$ cat src/rtl/rv_wb_arbiter.sv
// Register-file write-port arbiter: pipeline writeback, long-latency FIFO, busy scoreboard.
// Optional starvation guard enabled by defining RV_WB_ARB_STARVE_GUARD_EN.
module rv_wb_arbiter #(
  parameter int PEND_DEPTH   = 2,
  parameter int STARVE_LIMIT = 4
) (
  input  logic        i_clk,
  input  logic        i_reset,
  input  logic        i_wb_write,
  input  logic [4:0]  i_wb_rd,
  input  logic [31:0] i_wb_data,
  input  logic        i_ll_issue,
  input  logic [4:0]  i_ll_issue_rd,
  input  logic        i_ll_valid,
  output logic        o_ll_ready,
  input  logic [4:0]  i_ll_rd,
  input  logic [31:0] i_ll_data,
  output logic        o_rf_write,
  output logic [4:0]  o_rf_rd,
  output logic [31:0] o_rf_data,
  output logic [31:0] o_busy,
  output logic        o_wb_hold
);

  localparam int AW = $clog2(PEND_DEPTH);

  logic [AW-1:0] r_wptr;
  logic [AW-1:0] r_rptr;
  logic [AW:0]   r_count;
  logic [4:0]    r_q_rd   [PEND_DEPTH];
  logic [31:0]   r_q_data [PEND_DEPTH];
  logic          r_rf_write;
  logic [4:0]    r_rf_rd;
  logic [31:0]   r_rf_data;
  logic [31:0]   r_busy;

  logic        w_full;
  logic        w_empty;
  logic        w_xfer;
  logic        w_wb_win;
  logic        w_pop;
  logic        w_bypass;
  logic        w_push;
  logic        w_ll_wr;
  logic [4:0]  w_ll_rd;
  logic        w_wr;
  logic [4:0]  w_wr_rd;
  logic [31:0] w_wr_data;
  logic [31:0] w_busy_nxt;

  assign w_full     = (r_count == (AW+1)'(PEND_DEPTH));
  assign w_empty    = (r_count == '0);
  assign o_ll_ready = !w_full && !i_reset;
  assign w_xfer     = i_ll_valid && o_ll_ready;

  assign w_wb_win = i_wb_write && (i_wb_rd != 5'd0) && !o_wb_hold;
  assign w_pop    = !w_wb_win && !w_empty;
  assign w_bypass = !w_wb_win && w_empty && w_xfer;
  // x0 results are accepted but never stored
  assign w_push   = w_xfer && !w_bypass && (i_ll_rd != 5'd0);

  assign w_ll_wr = w_pop || (w_bypass && (i_ll_rd != 5'd0));
  assign w_ll_rd = w_pop ? r_q_rd[r_rptr] : i_ll_rd;

  always_comb begin
    w_wr      = 1'b0;
    w_wr_rd   = r_rf_rd;
    w_wr_data = r_rf_data;
    if (w_wb_win) begin
      w_wr      = 1'b1;
      w_wr_rd   = i_wb_rd;
      w_wr_data = i_wb_data;
    end else if (w_ll_wr) begin
      w_wr      = 1'b1;
      w_wr_rd   = w_ll_rd;
      w_wr_data = w_pop ? r_q_data[r_rptr] : i_ll_data;
    end
  end

  always_comb begin
    w_busy_nxt = r_busy;
    if (w_ll_wr)
      w_busy_nxt[w_ll_rd] = 1'b0;
    if (i_ll_issue && (i_ll_issue_rd != 5'd0))
      w_busy_nxt[i_ll_issue_rd] = 1'b1;
    w_busy_nxt[0] = 1'b0;
  end

  always_ff @(posedge i_clk) begin
    if (i_reset) begin
      r_wptr     <= '0;
      r_rptr     <= '0;
      r_count    <= '0;
      r_rf_write <= 1'b0;
      r_rf_rd    <= 5'd0;
      r_rf_data  <= 32'd0;
      r_busy     <= 32'd0;
    end else begin
      if (w_push) begin
        r_q_rd[r_wptr]   <= i_ll_rd;
        r_q_data[r_wptr] <= i_ll_data;
        r_wptr           <= r_wptr + 1'b1;
      end
      if (w_pop)
        r_rptr <= r_rptr + 1'b1;
      if (w_push && !w_pop)
        r_count <= r_count + 1'b1;
      else if (!w_push && w_pop)
        r_count <= r_count - 1'b1;
      r_rf_write <= w_wr;
      r_rf_rd    <= w_wr_rd;
      r_rf_data  <= w_wr_data;
      r_busy     <= w_busy_nxt;
    end
  end

`ifdef RV_WB_ARB_STARVE_GUARD_EN
  localparam int SW = $clog2(STARVE_LIMIT + 1);

  logic [SW-1:0] r_starve;
  logic [SW-1:0] w_starve_nxt;
  logic          r_hold;

  always_comb begin
    w_starve_nxt = r_starve;
    if (w_pop)
      w_starve_nxt = '0;
    else if (!w_empty && w_wb_win && (r_starve != SW'(STARVE_LIMIT)))
      w_starve_nxt = r_starve + 1'b1;
  end

  always_ff @(posedge i_clk) begin
    if (i_reset) begin
      r_starve <= '0;
      r_hold   <= 1'b0;
    end else begin
      r_starve <= w_starve_nxt;
      r_hold   <= !r_hold && (w_starve_nxt == SW'(STARVE_LIMIT));
    end
  end

  assign o_wb_hold = r_hold;
`else
  assign o_wb_hold = 1'b0;
`endif

  assign o_rf_write = r_rf_write;
  assign o_rf_rd    = r_rf_rd;
  assign o_rf_data  = r_rf_data;
  assign o_busy     = r_busy;

endmodule

$ cat config.mk
export PLATFORM = ihp-sg13g2
export DESIGN_NAME = rv_wb_arbiter
export DESIGN_NICKNAME = d
export VERILOG_FILES = /design/src/rtl/rv_wb_arbiter.sv
export SDC_FILE = /design/constraint.sdc
export NUM_CORES = 1
export LEC_CHECK = 0
export BUFFER_PORTS_ARGS = -buffer_cell sg13g2_buf_4
export CAP_MARGIN = 20
export CORE_MARGIN = 24
export CORE_UTILIZATION = 30
export DETAILED_ROUTE_END_ITERATION = 16
export GPL_TIMING_DRIVEN = 0
export SYNTH_ARGS = -nofsm -noshare
export SYNTH_HDL_FRONTEND = slang
export SYNTH_SLANG_ARGS = --single-unit
$ cat constraint.sdc
create_clock -name i_clk -period 2.7 [get_ports i_clk]
set_input_delay 0 -clock i_clk [delete_from_list [all_inputs] [get_ports i_clk]]
set_output_delay 0 -clock i_clk [all_outputs]
set_load 0.005 [all_outputs]
==> impl_metrics.tcl, run 1 <==
set metrics [dict create \
    ys_seq_area_share_pct 51.6 \
    whs_endpoint "r_q_data[0][30]" \
    cp_num_cells 14 \
    vias 6954 \
    fin_tns_setup_ns 0 \
    syn_avg_cell_area_um2 18.6 \
    cap_violations 0 \
    rsz0062_at_grt "false" \
    start_kind "flip-flop" \
    crit_fanout 8 \
    dieArea_mm2 0.0699 \
    fin_crit_sh_pct 87.4 \
    crit_family "buffers and inverters" \
    numCtsBuffers 49 \
    grt_max_degree 17 \
    initial_core_util_pct 30.7 \
    drive_above_1_share_pct 19.6 \
    clock_latency_ns 0.38 \
    power_density_mw_per_mm2 358 \
    dp_hpwl_mm 29.3 \
    cp-end-kind "flip-flop" \
    slew_viol_final 0 \
    grt_usage_pct 7.14 \
    violations "fanout limit" \
    period_needed_ns 2.36 \
    drt_iter0_drc 329 \
    rr_worst_depth 14 \
    drc 0 \
    die_w_um 264 \
    avgRoutedWirePerCell_um 30.2 \
    netlist_instances 756 \
    final_cell_mix "buf_4, dfrbpq_1, tiehi, mux2_1, o21ai_1" \
    core-area_mm2 0.0457 \
    placed_cells 1099 \
    h-tree-depth 5 \
    crit_arrival_ns 2.61 \
    antenna_found_initial 0 \
    ys.flop_type "dfrbpq_1" \
    min_from "i_ll_data[30]" \
    cts_tree "done" \
    final_common_cell "buf_4" \
    yosys.area.top_type_share_pct 51.6 \
    clk_pin_slew_ns 0.03 \
    dr_wl_metal3_mm 17.4 \
    critical_path_buf_inv_count 9 \
    relSlewSlack_pct 80.5 \
    synth_area_mm2 0.0141 \
    io_buffers 147 \
    max_stage_delay_ns 0.38 \
    hold_viol 0 \
    firstDrtPassIters 5 \
    finClkSkew_ns 0.00825 \
    cts_root_buf "buf_8" \
    power.leakage_uw 1.74 \
    hp-class "in -> reg" \
    nets 1324 \
    worst_ir_drop_vdd_v 0.00726 \
    vias_per_cell 5.56 \
    crit_slowest_cell "dlygate4sd3_1" \
    clock_path_buffers 3 \
    fp.dieH_um 264 \
    overflow 0 \
    rrSetupSlack_ns 0.34 \
    io_pins 156 \
    reg2reg_to "o_rf_data[16]" \
    status "complete, but fails checks" \
    diodes 0 \
    taps 0 \
    synthTopCellsByArea "dfrbpq_1, mux2_1, o21ai_1, a21oi_1, nor2_1" \
    cp.required_ns 2.95 \
    grt_pass1_vias 7264 \
    synthToLayoutAreaGrowth_pct 46.9 \
    worstSetupPathType "reg -> reg" \
    ant_nets 0 \
    yosysWarnings 1 \
    gp_congestion 0.570 \
    path_common_cell "buf_1" \
    synth_area_leader_cell "dfrbpq_1" \
    routed_wl_mm 37.7 \
    grt_first_pass_wirelength_mm 55.0 \
    r2r-start "r_count[0]" \
    fanout_violations 1 \
    synthDistinctLibCells 31 \
    metal4WireLength_mm 1.08 \
    rows 56 \
    power_uw 7400 \
    max_freq_mhz 424 \
    cp_cell_sequence "buf_8, buf_1, or2_1, buf_2, buf_1, buf_2, buf_1, buf_2, buf_1, nor2_1, nor3_1, a21oi_1, dlygate4sd3_1, a21oi_1" \
    setup_viol 0 \
    nFillCells 2662 \
    holdPathStages 3 \
    stdcell_count 1250 \
    cts.sinks 148 \
    worst_pin_slew_ns 0.489 \
    drt-metal2-wl_mm 19.2 \
    synth_seq_cells 148 \
]
==> worst min-delay path: cells and delay by family <==
| kind | cells | cell delay (ns) |
|---|---|---|
| multiplexers | 1 | 0.10 |
| buffers and inverters | 2 | 0.44 |
==> cell families after synthesis <==
| group | synth area share [%] |
|---|---|
| and+or+nand+nor | 13.2 |
| buffers and inverters | 7.37 |
| xor gates and xnor gates | 0.310 |
| DFF | 51.6 |
| other | 0.103 |
| AOI/OAI and AO/OA | 13.2 |
| muxes | 14.2 |
==> area by class of cell <==
cell class	count	area [µm²]	area share [%]
clock buffers	49	1500	7.29
multi-input cells	529	5750	27.8
clock inverters	12	65.3	0.316
tie cells	150	1090	5.27
repair buffers	285	3950	19.1
plain buffers	67	982	4.75
inverters	10	54.4	0.264
flip-flops and latches	148	7250	35.1
==> worst max path at each step <==
stage                     from               to  slack (ns)
floorplan           r_count[0]  r_q_data[0][10]        1.58
global placement    r_count[0]    o_rf_data[17]        1.39
detailed placement  r_count[0]  r_q_data[0][25]        0.52
CTS                 r_count[0]    o_rf_data[16]        0.36
finish              r_count[0]    o_rf_data[16]        0.34
global route        r_count[0]    o_rf_data[16]        0.15
==> power by group <==
group          internal, µW  switching, µW
combinational           634            441
clock                  1770            809
sequential             3580            169
total                  5980           1420
==> state kept, by name, indices dropped and copies added, names as in the netlist, named ones only <==
signal,cells
r_q_rd,10
r_wptr,1
o_rf_rd,5
r_count,2
r_rptr,1
r_q_data,64
o_rf_write,1
o_busy,31
o_rf_data,32
==> per-layer routing <==
metal   track usage, %  vias to the layer above  share of wire, %
Metal1               -                     3610                 -
Metal2            17.0                     3187                51
Metal3            11.8                      155                46
Metal4           0.249                        2               2.9
Metal5               0                        -             0.011
==> what timing repair did <==
item	CTS	global route
gates resized for setup	0	0
hold buffers	90	0
setup buffers	0	0
endpoints found under the hold margin	144	0
==> synthesized netlist by cell type (2+ instances only) <==
master,count
xnor2_1,2
nand3b_1,5
a21oi_1,75
dfrbpq_1,148
or2_1,3
mux2_1,110
nor3_1,52
buf_8,10
buf_1,21
nor2_1,77
buf_16,6
buf_4,9
nor4_1,2
nand2_1,17
nand2b_1,7
nand4_1,8
and2_1,4
nor2b_1,29
nand3_1,11
a22oi_1,15
buf_2,21
o21ai_1,100
inv_1,10
a21o_1,7
==> stage by stage <==
step           hold slack (ns)  utilization [%]  area (µm²)  setup slack (ns)
2_1_floorplan            0.101                -       15100              1.58
3_3_place_gp             0.202             37.7       17300              1.39
3_5_place_dp             0.204             38.5       17600             0.519
4_1_cts                  0.167             45.2       20600             0.360
5_1_grt                  0.181             45.2       20600             0.150
6_report                 0.209             45.2       20600             0.341
Power figures use the tool's default switching activity.
==> run 2, diff against run 1 <==
--- a/config.mk
+++ b/config.mk
@@ -7,10 +7,11 @@
 export LEC_CHECK = 0
 export BUFFER_PORTS_ARGS = -buffer_cell sg13g2_buf_4
 export CAP_MARGIN = 20
-export CORE_MARGIN = 24
-export CORE_UTILIZATION = 30
+export CORE_MARGIN = 25
+export CORE_UTILIZATION = 33
 export DETAILED_ROUTE_END_ITERATION = 16
 export GPL_TIMING_DRIVEN = 0
+export REMOVE_ABC_BUFFERS = 1
 export SYNTH_ARGS = -nofsm -noshare
 export SYNTH_HDL_FRONTEND = slang
 export SYNTH_SLANG_ARGS = --single-unit
==> impl_metrics.tcl, run 2 (synthesis gave the netlist of run 1 again) <==
set metrics [dict create \
    r2r-start "r_count[1]" \
    fp.dieH_um 256 \
    cts_root_buf "buf_8" \
    gp_congestion 0.511 \
    rows 54 \
    synthToLayoutAreaGrowth_pct 42.9 \
    period_needed_ns 2.40 \
    vias_per_cell 5.58 \
    largest_register_ffs 64 \
    rsz0062_at_grt "false" \
    cts_setup_buffers 0 \
    start_kind "flip-flop" \
    nets 1298 \
    grt_util_metal3_pct 11.5 \
    crit_slowest_cell "buf_1" \
    h-tree-depth 5 \
    crit_fanout 8 \
    drive_above_1_share_pct 16.7 \
    ant_nets 0 \
    final_common_cell "buf_4" \
    rr_worst_depth 11 \
    path_common_cell "buf_1" \
    grt_pass1_vias 7182 \
    holdPathStages 3 \
    hold_viol 0 \
    max_stage_delay_ns 0.33 \
    io_pins 156 \
    avgRoutedWirePerCell_um 29.3 \
    finClkSkew_ns 0.00524 \
    vias 6829 \
    antenna_found_initial 0 \
    status "complete, but fails checks" \
    violations "fanout limit" \
    initial_core_util_pct 33.5 \
    relSlewSlack_pct 79.7 \
    drc 0 \
    max_freq_mhz 416 \
    final_cell_mix "buf_4, dfrbpq_1, tiehi, mux2_1, o21ai_1" \
    cap_violations 0 \
    critical_path_buf_inv_count 6 \
    hp-class "in -> reg" \
    diodes 0 \
    final_area_mm2 0.0201 \
    taps 0 \
    dieArea_mm2 0.0657 \
    numCtsBuffers 49 \
    worstSetupPathType "reg -> reg" \
    die_w_um 256 \
    metal2_usage_pct 18.1 \
    min_from "i_ll_data[3]" \
    overflow 0 \
    rrSetupSlack_ns 0.30 \
    cp.required_ns 2.95 \
    setup_viol 0 \
    cts.sinks 148 \
    fin_tns_setup_ns 0 \
    dpl_cell_area_mm2 0.0169 \
    fanout_violations 1 \
    worst_ir_drop_vdd_v 0.00522 \
    clock_latency_ns 0.37 \
    routed_wl_mm 35.8 \
    grt-busiest-layer "Metal2" \
    clk_pin_slew_ns 0.03 \
    power.leakage_uw 1.53 \
    drt_iter0_drc 352 \
    cts_tree "done" \
    top_register "r_q_data" \
    grt_max_degree 17 \
    power_density_mw_per_mm2 365 \
    whs_endpoint "r_q_data[0][3]" \
    cp_cell_sequence "buf_1, nor2_2, buf_1, buf_1, a22oi_1, and2_1, nand3_1, buf_1, buf_1, buf_1, mux2_1" \
    grt_first_pass_wirelength_mm 53.8 \
    metal4_usage_pct 0.0796 \
    grt_usage_pct 7.26 \
    worst_pin_slew_ns 0.510 \
    clock_path_buffers 3 \
    cp-end-kind "flip-flop" \
    dp_hpwl_mm 27.1 \
    crit_family "buffers and inverters" \
    core-area_mm2 0.0419 \
    io_buffers 153 \
    reg2reg_to "r_q_data[1][17]" \
    crit_arrival_ns 2.65 \
    firstDrtPassIters 4 \
    slew_viol_final 0 \
    fin_crit_sh_pct 89.0 \
]
-- run 2: cell types whose count changed in the layout (fill, tap and decap cells not counted), sizes merged --
cell         previous run  this run
buf                   311       277
dlygate4sd3            90        98
-- run 2: metal layers --
| layer | part of all wire, % | vias to the layer above | wire [µm] |
|---|---|---|---|
| Metal4 | 2.4 | 0 | 853 |
| Metal5 | 0 | - | 0 |
| Metal2 | 54 | 3157 | 19300 |
| Metal1 | - | 3569 | - |
| Metal3 | 44 | 103 | 15600 |
-- run 2: worst max-delay path by stage --
stage	cells after the start	end	from
2_1_floorplan	5	r_q_data[0][0]	r_count[0]
3_3_place_gp	5	r_q_data[1][13]	i_reset
3_5_place_dp	11	r_q_data[1][22]	r_count[1]
4_1_cts	11	r_q_data[1][17]	r_count[1]
5_1_grt	11	r_q_data[1][17]	r_count[1]
6_report	11	r_q_data[1][17]	r_count[1]
-- run 2: power by group --
part	internal (µW)	switching, µW
clock network	1770	812
logic	595	425
registers	3580	160
total	5940	1400
-- run 2: repair_timing --
action                    4_1_cts  5_1_grt
hold buffers                   98        0
gates resized for setup         0        0
hold endpoints to repair      145        0
-- run 2: worst min-delay path, delay by kind of cell --
family	cells	cell delay [ns]
buffers and inverters	2	0.44
multiplexers	1	0.10
-- run 2: stage by stage --
step | setup WS (ns) | power [µW] | instances | utilization [%] | hold slack [ns]
after floorplan | 0.296 | 4300 | 837 | - | 0.0559
after global routing | 0.0755 | 7620 | 1224 | 47.9 | 0.182
after detailed placement | 0.260 | 4670 | 1065 | 40.3 | 0.203
after global placement | -1.41 | 4660 | 990 | 39.0 | 0.197
after CTS | 0.261 | 7380 | 1224 | 47.9 | 0.183
final | 0.298 | 7340 | 1224 | 47.9 | 0.213
-- run 2: layout make-up --
cell class / count / area (µm²)
fillers: 2369 / 21900
flip-flops and latches: 148 / 7250
multi-input cells: 529 / 5750
repair buffers: 326 / 4370
clock buffers: 49 / 1500
tie cells: 150 / 1090
clock inverters: 12 / 65.3
inverters: 10 / 54.4
==> run 3, diff against run 2 <==
--- a/config.mk
+++ b/config.mk
@@ -5,6 +5,7 @@
 export SDC_FILE = /design/constraint.sdc
 export NUM_CORES = 1
 export LEC_CHECK = 0
+export ABC_AREA = 1
 export BUFFER_PORTS_ARGS = -buffer_cell sg13g2_buf_4
 export CAP_MARGIN = 20
 export CORE_MARGIN = 25
==> impl_metrics.tcl, run 3 <==
set metrics [dict create \
    worst_pin_slew_ns 0.572 \
    crit_arrival_ns 2.58 \
    dieArea_mm2 0.0637 \
    vias_per_cell 5.21 \
    firstDrtPassIters 4 \
    path_common_cell "buf_1" \
    power.leakage_uw 1.43 \
    fin_hold_ws_ns -0.00666 \
    cts.sinks 148 \
    period_needed_ns 2.35 \
    drc 0 \
    start_kind "flip-flop" \
    seq_power_share_pct 50.9 \
    h-tree-depth 5 \
    holdPathStages 3 \
    drt_iter0_drc 344 \
    clock_path_buffers 3 \
    clock_latency_ns 0.38 \
    yosys-top-cells-count "nand2_1, dfrbpq_1, o21ai_1" \
    clkPwrFrac_pct 37.3 \
    dp_hpwl_mm 26.5 \
    setup_viol 0 \
    ant_nets 0 \
    grt_first_pass_wirelength_mm 52.8 \
    final_common_cell "nand2_1" \
    taps 0 \
    cts_root_buf "buf_8" \
    placed_cells 1230 \
    status "complete, but fails checks" \
    synthToLayoutAreaGrowth_pct 46.2 \
    diodes 0 \
    power_uw 6940 \
    top_register "r_q_data" \
    fin_crit_sh_pct 87.1 \
    final_cell_mix "nand2_1, buf_4, dfrbpq_1, tiehi, o21ai_1" \
    cts_tree "done" \
    synthTopCellsByArea "dfrbpq_1, nand2_1, o21ai_1, a21oi_1, inv_1" \
    nets 1452 \
    rows 53 \
    max_stage_delay_ns 0.26 \
    largest_register_ffs 64 \
    swShare_pct 19.3 \
    overflow 0 \
    worst_ir_drop_vdd_v 0.00988 \
    max_freq_mhz 425 \
    slew_viol_final 0 \
    synth_most_common_cell "nand2_1" \
    numCtsBuffers 49 \
    rr_worst_depth 15 \
    hp-class "in -> reg" \
    crit_slowest_cell "buf_1" \
    finClkSkew_ns 0.0102 \
    cp-end-kind "flip-flop" \
    grt_max_degree 17 \
    ys_seq_area_share_pct 53.6 \
    synth_area_mm2 0.0135 \
    whs_endpoint "r_wptr" \
    initial_core_util_pct 33.5 \
    r2r-start "r_count[1]" \
    crit_fanout 8 \
    intPower_uw 5600 \
    gp_congestion 0.505 \
    fp.dieH_um 252 \
    avgRoutedWirePerCell_um 25.5 \
    synth_seq_cells 148 \
    worstSetupPathType "reg -> reg" \
    reg2reg_to "o_rf_data[11]" \
    violations "hold timing, fanout limit" \
    core-area_mm2 0.0404 \
    stdcell_count 1378 \
    syn_avg_cell_area_um2 15.0 \
    synth_area_leader_cell "dfrbpq_1" \
    netlist_instances 904 \
    synthDistinctLibCells 28 \
    rrSetupSlack_ns 0.35 \
    cp.required_ns 2.92 \
    grt_pass1_vias 7391 \
    routed_wl_mm 35.1 \
    grt_usage_pct 7.20 \
    min_from "i_reset" \
    drive_above_1_share_pct 16.5 \
    power_density_mw_per_mm2 351 \
    antenna_found_initial 0 \
    yosysWarnings 1 \
    yosys.area.top_type_share_pct 53.6 \
    vias 7184 \
    cap_violations 0 \
    clk_pin_slew_ns 0.03 \
    die_w_um 252 \
    io_buffers 153 \
    fanout_violations 1 \
    p_switching_uw 1340 \
    io_pins 156 \
    ys.flop_type "dfrbpq_1" \
    combinationalPowerShare_pct 11.8 \
    rsz0062_at_grt "false" \
    relSlewSlack_pct 77.2 \
    hold_viol 1 \
    cp_cell_sequence "nor2_1, inv_1, buf_1, nor2_2, buf_1, buf_2, inv_2, nor2_2, inv_2, nor2_2, buf_1, inv_4, buf_1, buf_1, o21ai_1" \
]
[run 3: cells by family (layout without fill, tap and decap cells)]
logic type	after synthesis	after routing	synth area share, %
compound gates	228	228	15.9
buf+inv	165	491	9.19
flops	148	148	53.6
mux	1	1	0.134
other cells	2	150	0.107
simple gates	360	360	21.0
[run 3: worst max-delay path: cells and delay by family (launching register included)]
kind	cells	cell delay, ns
flip-flops	1	0.21
AND/OR/NAND/NOR	4	0.38
AO/OA/AOI/OAI	1	0.15
buffers and inverters	10	1.48
[run 3: metrics by stage]
stage	setup TNS, ns	worst slack [ns]	utilization, %	cell area (µm²)	hold WS (ns)
after floorplan	0	0.520	-	14000	0.0249
after global placement	-73.33	-0.822	40.1	16200	0.204
after detailed placement	-1.07	-0.155	41.5	16800	0.205
after CTS	0	0.255	48.9	19800	0.00211
after global routing	0	0.0841	49.0	19800	0.0130
final	0	0.348	49.0	19800	-0.00666
[run 3: layout make-up]
cell class	count	area, µm²
clock buffer	49	1500
clock inverter	12	65.3
fill	2338	20600
inverter	110	619
multi-input combinational	589	5020
sequential	148	7250
tie	150	1090
timing repair buffer	320	4220
[run 3: worst max path at each step]
stage / from / to / slack, ns / depth (start not counted)
2_1_floorplan: i_wb_rd[0] / r_q_data[0][0] / 0.52 / 8
3_3_place_gp: i_wb_rd[2] / r_q_data[0][12] / -0.82 / 9
3_5_place_dp: i_wb_rd[2] / o_rf_data[1] / -0.16 / 20
4_1_cts: i_wb_rd[2] / o_rf_data[1] / 0.25 / 20
5_1_grt: r_count[1] / o_rf_data[11] / 0.08 / 15
6_report: r_count[1] / o_rf_data[11] / 0.35 / 15
[run 3: power by group through the flow]
stage,logic [µW],clock network (µW),registers [µW]
final,817,2590,3540
after global routing,912,2740,3560
after CTS,818,2620,3540
after detailed placement,730,0,3560
after global placement,677,0,3560
after floorplan,405,0,3540
[run 3: timing repair]
action	4_1_cts	5_1_grt
setup buffers	0	0
endpoints found under the setup margin	0	2
gates resized for setup	0	1
hold buffers	87	0
endpoints found under the hold margin	142	0
[run 3: metal layers]
| layer | share of wire (%) | GRT usage [%] | routed length [µm] | vias up |
|---|---|---|---|---|
| Metal1 | - | - | - | 3832 |
| Metal2 | 53 | 17.1 | 18600 | 3269 |
| Metal3 | 46 | 12.2 | 16100 | 79 |
| Metal4 | 1.2 | 0 | 424 | 4 |
| Metal5 | 0.057 | 0 | 20 | - |
